===== config.mk =====
export PLATFORM = asap7
export DESIGN_NAME = pedestrian_signal
export DESIGN_NICKNAME = d
export VERILOG_FILES = /design/src/rtl/pedestrian_signal.sv
export SDC_FILE = /design/constraint.sdc
export NUM_CORES = 1
export LEC_CHECK = 0
export BUFFER_PORTS_ARGS = -buffer_cell BUFx2_ASAP7_75t_R
export CAP_MARGIN = 40
export CORE_MARGIN = 1.2
export CORE_UTILIZATION = 57
export CORNER = BC
export DETAILED_ROUTE_END_ITERATION = 7
export PLACE_DENSITY = 0.76
export SLEW_MARGIN = 20
export SYNTH_ARGS = -nofsm -noshare
export SYNTH_HDL_FRONTEND = slang
export SYNTH_SLANG_ARGS = --single-unit
export TNS_END_PERCENT = 100

===== constraint.sdc =====
# times in ps, capacitances in fF
create_clock -name clk -period 578 [get_ports clk]
set_clock_uncertainty 20 [all_clocks]
set_input_delay 115.6 -clock clk [delete_from_list [all_inputs] [get_ports clk]]
set_output_delay 115.6 -clock clk [all_outputs]
set_load 2 [all_outputs]

===== src/rtl/pedestrian_signal.sv =====
`default_nettype none
// ============================================================================
// Module   : pedestrian_signal
// Purpose  : Pedestrian crossing lamps slaved to a car semaphore. Build macro
//            PED_BLINK_EN adds a flashing-green BLINK phase.
// Revision : 1.0
// ============================================================================
module pedestrian_signal #(
  parameter int CLK_FREQ     = 12000000,
  parameter int DEBOUNCE_CYC = 240000,
  parameter int CLEAR_SEC    = 1,
  parameter int WALK_SEC     = 3,
  parameter int BLINK_SEC    = 2
) (
  input  logic       clk,
  input  logic       rst,
  input  logic       buton,
  input  logic       rosu,
  input  logic       galben,
  input  logic       verde,
  output logic       buton_req_n,
  output logic       ped_rosu,
  output logic       ped_verde,
  output logic       wait_led,
  output logic [3:0] count_display,
  output logic       fault
);

  localparam int PW = (CLK_FREQ > 1) ? $clog2(CLK_FREQ) : 1;
  localparam int DW = $clog2(DEBOUNCE_CYC + 1);
  localparam int TW = 16;
`ifdef PED_BLINK_EN
  localparam int WALK_TICKS = WALK_SEC;
  localparam int WALK_TAIL  = BLINK_SEC;
`else
  localparam int WALK_TICKS = WALK_SEC + BLINK_SEC;
  localparam int WALK_TAIL  = 0;
`endif

  typedef enum logic [2:0] {
    ST_STOP  = 3'd0,
    ST_CLEAR = 3'd1,
    ST_WALK  = 3'd2,
    ST_BLINK = 3'd3,
    ST_FAULT = 3'd4
  } state_t;

  state_t          state_q, state_d;
  logic            btn_meta_q, btn_s_q;
  logic [2:0]      lamp_meta_q, lamp_s_q;
  logic [PW-1:0]   phase_q, phase_d;
  logic [DW-1:0]   deb_q, deb_d;
  logic [TW-1:0]   tcnt_q, tcnt_d;
  logic            req_q, req_d;
  logic            bad_q, bad_d;
  logic            vok_q, vok_d;
  logic            blink_d;
  logic            ped_rosu_d, ped_verde_d, fault_d;
  logic [3:0]      count_d;

  logic tick, press, lamps_valid, red_only, green_only, fault_now;
  int   rem;

  // Lamp bits ordered {rosu, galben, verde}
  always_ff @(posedge clk or negedge rst) begin
    if (!rst) begin
      btn_meta_q  <= 1'b1;
      btn_s_q     <= 1'b1;
      lamp_meta_q <= 3'b000;
      lamp_s_q    <= 3'b000;
    end else begin
      btn_meta_q  <= buton;
      btn_s_q     <= btn_meta_q;
      lamp_meta_q <= {rosu, galben, verde};
      lamp_s_q    <= lamp_meta_q;
    end
  end

  assign tick        = (phase_q == PW'(CLK_FREQ - 1));
  assign red_only    = (lamp_s_q == 3'b100);
  assign green_only  = (lamp_s_q == 3'b001);
  assign lamps_valid = red_only || green_only || (lamp_s_q == 3'b010);
  assign press       = !btn_s_q && (deb_q == DW'(DEBOUNCE_CYC - 1));
  assign fault_now   = tick && !lamps_valid && bad_q;

  always_comb begin
    phase_d = tick ? '0 : phase_q + PW'(1);
    deb_d   = deb_q;
    if (btn_s_q)
      deb_d = '0;
    else if (deb_q != DW'(DEBOUNCE_CYC))
      deb_d = deb_q + DW'(1);
    bad_d = !lamps_valid && (tick || bad_q);
    vok_d = green_only && (tick || vok_q);
  end

  always_comb begin
    state_d = state_q;
    case (state_q)
      ST_STOP:  if (red_only && req_q) state_d = ST_CLEAR;
      ST_CLEAR: begin
        if (!lamp_s_q[2]) state_d = ST_STOP;
        else if (tick && tcnt_q == TW'(CLEAR_SEC - 1)) state_d = ST_WALK;
      end
      ST_WALK: begin
        if (!lamp_s_q[2]) state_d = ST_STOP;
`ifdef PED_BLINK_EN
        else if (tick && tcnt_q == TW'(WALK_TICKS - 1)) state_d = ST_BLINK;
`else
        else if (tick && tcnt_q == TW'(WALK_TICKS - 1)) state_d = ST_STOP;
`endif
      end
`ifdef PED_BLINK_EN
      ST_BLINK: begin
        if (!lamp_s_q[2]) state_d = ST_STOP;
        else if (tick && tcnt_q == TW'(BLINK_SEC - 1)) state_d = ST_STOP;
      end
`endif
      ST_FAULT: if (tick && green_only && vok_q) state_d = ST_STOP;
      default:  state_d = ST_STOP;
    endcase
    if (fault_now) state_d = ST_FAULT;

    tcnt_d = tcnt_q;
    if (state_d != state_q)
      tcnt_d = '0;
    else if (tick && tcnt_q != '1)
      tcnt_d = tcnt_q + TW'(1);

    // Request is consumed on entry to WALK and discarded on entry to FAULT
    req_d = req_q;
    if (press && state_q == ST_STOP) req_d = 1'b1;
    if (state_d != state_q && (state_d == ST_WALK || state_d == ST_FAULT)) req_d = 1'b0;

    rem = 0;
    if (state_d == ST_WALK)  rem = WALK_TICKS + WALK_TAIL - int'(tcnt_d);
    if (state_d == ST_BLINK) rem = BLINK_SEC - int'(tcnt_d);
    count_d = (rem > 15) ? 4'd15 : 4'(rem);

    ped_rosu_d  = (state_d == ST_STOP) || (state_d == ST_CLEAR) || (state_d == ST_FAULT);
    ped_verde_d = (state_d == ST_WALK) || ((state_d == ST_BLINK) && blink_d);
    fault_d     = (state_d == ST_FAULT);
  end

`ifdef PED_BLINK_EN
  localparam int BLINK_HALF = (CLK_FREQ / 4 > 0) ? CLK_FREQ / 4 : 1;
  localparam int BW = $clog2(BLINK_HALF + 1);

  logic [BW-1:0] bcnt_q, bcnt_d;
  logic          blink_q;

  always_comb begin
    bcnt_d  = bcnt_q;
    blink_d = blink_q;
    if (state_d == ST_BLINK && state_q != ST_BLINK) begin
      bcnt_d  = '0;
      blink_d = 1'b1;
    end else if (state_q == ST_BLINK) begin
      if (bcnt_q == BW'(BLINK_HALF - 1)) begin
        bcnt_d  = '0;
        blink_d = ~blink_q;
      end else begin
        bcnt_d = bcnt_q + BW'(1);
      end
    end
  end

  always_ff @(posedge clk or negedge rst) begin
    if (!rst) begin
      bcnt_q  <= '0;
      blink_q <= 1'b0;
    end else begin
      bcnt_q  <= bcnt_d;
      blink_q <= blink_d;
    end
  end
`else
  assign blink_d = 1'b0;
`endif

  always_ff @(posedge clk or negedge rst) begin
    if (!rst) begin
      state_q       <= ST_STOP;
      phase_q       <= '0;
      deb_q         <= '0;
      tcnt_q        <= '0;
      req_q         <= 1'b0;
      bad_q         <= 1'b0;
      vok_q         <= 1'b0;
      buton_req_n   <= 1'b1;
      wait_led      <= 1'b0;
      ped_rosu      <= 1'b1;
      ped_verde     <= 1'b0;
      count_display <= 4'd0;
      fault         <= 1'b0;
    end else begin
      state_q       <= state_d;
      phase_q       <= phase_d;
      deb_q         <= deb_d;
      tcnt_q        <= tcnt_d;
      req_q         <= req_d;
      bad_q         <= bad_d;
      vok_q         <= vok_d;
      buton_req_n   <= ~req_d;
      wait_led      <= req_d;
      ped_rosu      <= ped_rosu_d;
      ped_verde     <= ped_verde_d;
      count_display <= count_d;
      fault         <= fault_d;
    end
  end

endmodule
`default_nettype wire

# Word-level counts from Yosys, hierarchy flattened
# Cells that the tools add are included.
# Widths: inputs -> output; s select.
# totals
output_inout_bits	9
register_bits	80
word_cells	83
input_bits	6
# op_classes
n_mux	18
n_eq_ne	16
reduce_logical	26
n_bitwise	1
magnitude_cmp	1
n_addsub	5
# ops
cell	count
$mux 32	2
$mux 18	2
$gt 32x5->1 const B	1
$mux 16	2
$add 24x1->24 const B	1
$eq 24x24->1 const B	1
$mux 24	1
$mux 3	7
$add 18x1->18 const B	1
$eq 18x18->1 const B	1
$ne 18x18->1 const B	1
$sub 2x16->17 const A	1
$sub 3x16->17 const A	1
$add 16x1->16 const B	1
$eq 16x3->1 const B	1
$logic_not 16->1	1
$ne 16x16->1 const B	1
$logic_and 1x1->1	13
$eq 3x2->1 const B	4
$pmux 3 s4	1
$eq 3x1->1 const B	3
$eq 3x3->1 const B	3
$logic_or 1x1->1	7
$logic_not 3->1	2
6 further kinds	8

# Logic depth before layout (Yosys ltp)
# Gate-level depths: netlist of run 1.
# depth
word_depth	14
ltp_mapped	10
mapped_depth_nobuf	7

# Worst setup path before layout of run 1
# No wires, ideal clock.
# synth_timing
path_type	register -> register
from	register phase_q[0]
to	register tcnt_q[11]
setup_time_ps	14.8
period_less_slack_ps	310.4
slack_ps	267.6
arrival_time_ps	275.6
required_ps	543.2
path_stages_with_launch	11
n_path_buf	3
path_cell_list	DFFASRHQNx1 > OR4x1 > BUFx6f > OR4x1 > OR4x1 > BUFx6f > OR4x1 > BUFx6f > OR3x1 > XOR2x2 > AND3x2
# synth_via
elab_chain_len	8
elab_cells_between_ends	18
cone_classes	2 x eq/ne; 9 x mux; 7 x reduce/logical
# synth_lines
item	line	source
from (decl)	51	logic [PW-1:0] phase_q, phase_d;
from (signal assigned)	198	phase_q <= phase_d;
$eq 24x24->1 (*)	79	assign tick = (phase_q == PW'(CLK_FREQ - 1));
$logic_and 1x1->1, on equally long branches	110, 103, 119	
$mux 3 (tied with other cells)	110	else if (tick && tcnt_q == TW'(WALK_TICKS - 1)) state_d = ST_STOP;
$mux 3, on equally long branches	106, 102, 119	
$pmux 3 s4	99	case (state_q)
$mux 3	122	if (fault_now) state_d = ST_FAULT;
$ne 3x3->1	125	if (state_d != state_q)
$mux 16 (*)	125	
via tcnt_d[11]	53	logic [TW-1:0] tcnt_q, tcnt_d;
to (signal assigned)	200	tcnt_q <= tcnt_d;
to (decl)	53	
# The timed path passes the listed nets; every way through them passes the cells marked *.
# A chain may end at the register's enable or synchronous reset.

# Worst setup path after layout of run 1
# Ends and elaborated chain as after synthesis.

==> impl_metrics.ini, run 1 <==
[die]
chipHeight_um = 12.5
num_rows = 36
dieArea_sq_um = 156
coreArea_sq_um = 97.1
initial_core_util_pct = 59.5
die_w_um = 12.5
io_pins = 15

[route]
wire_per_inst_um = 1.58
vias = 3590
vias_per_cell = 6.72
m4_length_um = 73
wl_m3_um = 426
ant_nets = 0
wl_um = 846
drc = 0
drt-initial-drc-count = 86
first_pass_iters = 4
wl_m2_um = 334

[synth]
yosysMostFrequentCell = DFFASRHQNx1
yosysTopAreaCell = DFFASRHQNx1
synth_flop_cell = DFFASRHQNx1
synth.distinct_cells = 29
synth_area_sq_um = 57.8
synth_area_per_cell_sq_um = 0.157
synth_warnings = 1
synth_area_leaders = DFFASRHQNx1, XOR2x2, OR4x1, AND3x1, OR3x1
synthCells = 369
async_reset_ff_share_pct = 100
ys_seq_elements = 78
synthTopCellsByCount = DFFASRHQNx1, INVx1, AND3x1, OR3x1, OR4x1
synth_top_area_share_pct = 51.1
yosysSeqAreaShare_pct = 51.1

[worst_setup_path]
cp.arrival_ps = 381
rrSetupSlack_ps = 211
cp_common_cell = OR4x1
worstPathMaxFanout = 16
cp.required_ps = 592
crit_chain = OR4x1 > OR4x1 > OR4x1 > OR4x1 > OR3x1 > XOR2x2 > AND3x2
critPathBufInv = 0
cpPeakStageDelay_ps = 58
cpMaxStageDelayCell = OR4x1
critPathCaptureType = register
cp-start-kind = register
cp_top_family = simple AND/OR/NAND/NOR gates
worst-setup-path-type = register to register

[cts]
cts_tree = done
clockBufferDepth = 2
cts_sinks = 78
clock_latency_ps = 47
htreeDepth = 3
cts_buffers = 9
ctsResizeCount = 0
root_buffer = BUFx2
cts_setup_buffers = 0
postCtsHoldBufs = 0
clk_pin_slew_ps = 27

[timing]
period_share_pct = 63.4
max_slew.worst_pin.slew_ps = 151
finalWorstSetupSlack_ps = 211
slew_headroom_pct = 52.7
finalSetupTns_ps = 0
hold_violations = 0
period_needed_ps = 367
slew_viol_final = 0
max_freq_mhz = 2730
rsz0062_at_grt = false
setup_viol = 0

[global_routing]
grt_pass1_vias = 3364
grt_pass1_wl_um = 1470
grt_start_max_net_pins = 47
overflow = 0
track_usage_pct = 7.08

[place]
gp_congestion = 0.554
dp_hpwl_um = 612
dpl_worst_slack_ps = 220
port_buffers = 14

[layout]
final_nets = 465
syn2layout_area_growth_pct = 12.1
antennaDiodeCount = 0
drive_above_1_share_pct = 21.9

[power_and_ir_drop]
p_int_w = 0.000182
pwr-share-comb_pct = 5.2
swShare_pct = 31.1
ir_worst_vdd_mv = 1.59
p_clk_share_pct = 48.1
p_seq_share_pct = 46.7
powerDensity_nw_per_um2 = 4080
p_switching_w = 0.0000823
power_leakage_nw = 29.5

[flow_run]
max_cap_viol_count = 0

[worst_hold_path]
hp-class = register to register

[run_status]
status = finished clean
logic make-up (layout without fill, tap and decap cells):
logic type / count (synthesis) / in the layout / share of synthesized area, %
other cells: 1 / 78 / 0.0756
compound gates: 41 / 41 / 8.55
xor+xnor: 26 / 26 / 7.21
buf+inv: 52 / 68 / 5.07
simple gates: 171 / 171 / 28.0
flops: 78 / 78 / 51.1
power groups by stage:
stage          sequential [W]  clock (W)  combinational, W
6_report             0.000123   0.000127         0.0000138
5_1_grt              0.000124   0.000134         0.0000148
4_1_cts              0.000123   0.000128         0.0000137
3_5_place_dp         0.000127          0         0.0000136
3_3_place_gp         0.000127          0         0.0000135
2_1_floorplan        0.000127          0        0.00000930
final timing paths:
path / from / endpoint / cells after the start
max in group asynchronous: rst / deb_q[2] / 2
worst min-delay path: lamp_meta_q[0] / lamp_s_q[0] / 1
min in group asynchronous: rst / phase_q[20] / 1
worst max register to register: phase_q[0] / tcnt_q[11] / 7
worst min register to register: lamp_meta_q[0] / lamp_s_q[0] / 1
worst max-delay path: phase_q[0] / tcnt_q[11] / 7
flip-flops by register name, indices dropped and copies added (netlist names):
signal,count
phase_q,24
deb_q,18
tcnt_q,16
count_display,4
lamp_meta_q,3
lamp_s_q,3
state_q,2
bad_q,1
btn_meta_q,1
btn_s_q,1
buton_req_n,1
fault,1
ped_rosu,1
req_q,1
vok_q,1
layer usage:
metal | global-route usage (%) | share of wire (%) | vias up
M1 | - | - | 1376
M2 | 17.1 | 39 | 2016
M3 | 14.0 | 50 | 187
M4 | 1.67 | 8.6 | 11
M5 | 1.96 | 1.4 | 0
M6 | 0 | 0 | 0
M7 | 0 | 0 | -
final cells by class:
cell class	count	area, sq um
well taps	72	2.10
multi-input cells	238	25.3
clock inverters	2	0.160
tie cells	78	3.41
repair buffers	16	1.25
fillers	504	32.3
clock buffers	12	1.36
flip-flops and latches	78	29.6
inverters	38	1.66
per-stage QoR:
stage,hold slack [ps],util [%],instance area (sq um),std cells,power [W]
final,10.9,66.7,64.8,534,0.000264
after floorplan,10.8,-,61.2,446,0.000136
after global routing,11.6,66.7,64.8,534,0.000273
after global placement,11.4,65.0,63.1,519,0.000141
after CTS,10.1,66.7,64.8,534,0.000265
after detailed placement,11.6,65.2,63.3,520,0.000141
worst reg2reg max path, stage by stage (launching register included):
cell         delay [ps]
DFFASRHQNx1          58
OR4x1                47
OR4x1                34
OR4x1                59
OR4x1                61
OR3x1                30
XOR2x2               26
AND3x2               20
cells in the final DEF, fill, tap and decap left out, drive strengths merged, types with 8 or more instances in the layout:
cell,Yosys,layout
OR3,29,29
OAI21,17,17
AND3,34,34
AND4,14,14
OR4,27,27
AND2,19,19
BUF,14,28
AOI21,9,9
OR2,12,12
TIEHI,1,78
NAND2,22,22
XNOR2,8,8
INV,38,40
XOR2,18,18
DFFASRHQN,78,78
(Power assumes the default switching activity.)
==> run 2: changes to the inputs <==
--- a/config.mk
+++ b/config.mk
@@ -5,6 +5,7 @@
 export SDC_FILE = /design/constraint.sdc
 export NUM_CORES = 1
 export LEC_CHECK = 0
+export ABC_AREA = 1
 export BUFFER_PORTS_ARGS = -buffer_cell BUFx2_ASAP7_75t_R
 export CAP_MARGIN = 40
 export CORE_MARGIN = 1.2
==> constraint.sdc (replaced) <==
# times in ps, capacitances in fF
create_clock -name clk -period 384 [get_ports clk]
set_clock_uncertainty 20 [all_clocks]
set_input_delay 76.8 -clock clk [delete_from_list [all_inputs] [get_ports clk]]
set_output_delay 76.8 -clock clk [all_outputs]
set_load 2 [all_outputs]
==> impl_metrics.ini, run 2 <==
[synth]
ys_seq_elements = 78
yosysSeqAreaShare_pct = 47.1
synth_area_sq_um = 62.8
async_reset_ff_share_pct = 100
synth_area_leaders = DFFASRHQNx1, NAND2x1, NOR2x1, AND3x1, INVx1
synthTopCellsByCount = DFFASRHQNx1, INVx1, NAND2x1, NOR2x1, AND3x1
synth_warnings = 1
synth_area_per_cell_sq_um = 0.140
yosysMostFrequentCell = DFFASRHQNx1
synthCells = 450
synth_flop_cell = DFFASRHQNx1
yosysTopAreaCell = DFFASRHQNx1
synth.distinct_cells = 29
synth_top_area_share_pct = 47.1

[place]
gp_congestion = 0.519
port_buffers = 14
dp_hpwl_um = 706

[route]
vias_per_cell = 6.09
wire_per_inst_um = 1.45
drt-initial-drc-count = 103
vias = 3854
drc = 0
wl_um = 919
ant_nets = 0
first_pass_iters = 4

[timing]
setup_viol = 0
finalSetupTns_ps = 0
period_share_pct = 87.2
slew_viol_final = 0
rsz0062_at_grt = false
slew_headroom_pct = 59.8
hold_violations = 0
fin_hold_ws_ps = 5.59
max_freq_mhz = 2990
period_needed_ps = 335
max_slew.worst_pin.slew_ps = 129

[layout]
mostFrequentLayoutCells = DFFASRHQNx1, TIEHIx1, INVx1
register_area_sq_um = 29.6
largest_register_ffs = 24
multi_input_area_sq_um = 29.1
reg.largest.list = phase_q x24, deb_q x18, tcnt_q x16
top_register = phase_q
syn2layout_area_growth_pct = 12.6
antennaDiodeCount = 0
fillers = 569
final_nets = 559
drive_above_1_share_pct = 19.6

[worst_setup_path]
r2r_start = phase_q[0]
cp.required_ps = 398
rr_worst_depth = 12
rrSetupSlack_ps = 49
critPathCaptureType = register
cp-start-kind = register
crit_path_start = phase_q[0]
worst-setup-path-type = register to register
rr_endpoint = tcnt_q[13]
cp.arrival_ps = 349
worstPathMaxFanout = 13

[cts]
clk_pin_slew_ps = 29
cts_tree = done
cts_setup_buffers = 0
clock_latency_ps = 48
postCtsHoldBufs = 0
ctsResizeCount = 0
cts_buffers = 9
htreeDepth = 3
root_buffer = BUFx2
clockBufferDepth = 2
cts_sinks = 78

[worst_hold_path]
min_from = buton
hold-path-endpoint = btn_meta_q
hp-class = primary input to register
whs_path_depth = 1

[global_routing]
overflow = 0
grt_start_max_net_pins = 38
grt_pass1_wl_um = 1600
grt_pass1_vias = 3626
track_usage_pct = 7.30

[die]
dieArea_sq_um = 166
coreArea_sq_um = 107
num_rows = 38
io_pins = 15
chipHeight_um = 12.9
die_w_um = 12.9
initial_core_util_pct = 58.8

[power_and_ir_drop]
power_leakage_nw = 33.1
ir_worst_vdd_mv = 3.18
powerDensity_nw_per_um2 = 5360
power.total_w = 0.000379

[run_status]
status = finished clean

[flow_run]
max_cap_viol_count = 0
==> run 2: worst max-delay path: stages (launching register included) <==
cell	delay, ps
DFFASRHQNx1	57
NOR2x2	16
NAND2x2	18
NOR2x2	20
NAND3x2	35
NOR2x1	23
AOI21x1	17
NAND2x1	10
AOI21x1	10
NAND2x1	28
INVx2	26
OA21x2	20
AND2x2	14
==> run 2: layout make-up <==
class / count / share of cell area [%]
clock buffer: 11 / 1.42
clock inverter: 4 / 0.515
inverter: 76 / 4.89
multi-input combinational: 289 / 41.2
sequential: 78 / 41.8
tap: 76 / 3.13
tie: 78 / 4.82
timing repair buffer: 21 / 2.25
==> run 2: stage by stage <==
stage | setup WS [ps] | instance area [sq um] | cells | utilization [%]
final | 49.2 | 70.7 | 633 | 66.1
after global routing | 35.2 | 70.7 | 633 | 66.1
after CTS | 51.3 | 70.5 | 630 | 65.9
after detailed placement | 57.6 | 69.1 | 615 | 64.7
after global placement | 64.6 | 69.1 | 615 | 64.7
after floorplan | 99.3 | 66.2 | 527 | -
==> run 2: power breakdown <==
group	total, W	switching [W]	internal, W
Sequential	0.000184	0.00000239	0.000182
Combinational	0.0000232	0.0000177	0.00000549
Clock	0.000172	0.000109	0.0000624
==> run 2: worst max path at each step <==
| stage | end | slack [ps] |
|---|---|---|
| after global routing | tcnt_q[13] | 35 |
| final | tcnt_q[13] | 49 |
| after detailed placement | tcnt_q[13] | 58 |
| after CTS | tcnt_q[13] | 51 |
| after global placement | tcnt_q[13] | 65 |
| after floorplan | count_display[3] | 99 |
==> run 2: kinds of logic (layout without fill, tap and decap cells) <==
group / Yosys count / count (layout) / synth area share (%)
AND/OR/NAND/NOR: 211 / 211 / 31.6
buffers and inverters: 82 / 112 / 6.54
flip-flops: 78 / 78 / 47.1
AO/OA/AOI/OAI: 62 / 62 / 10.6
XOR/XNOR: 16 / 16 / 4.08
other: 1 / 78 / 0.0696
==> run 2: layer usage <==
metal	track usage (%)	part of all wire (%)	up-vias	wire (um)
M3	14.6	51	133	468
M1	-	-	1538	-
M7	0	0	-	0
M4	1.32	5.4	20	50
M6	0	0	0	0
M5	2.44	2.4	0	22
M2	17.5	41	2163	378
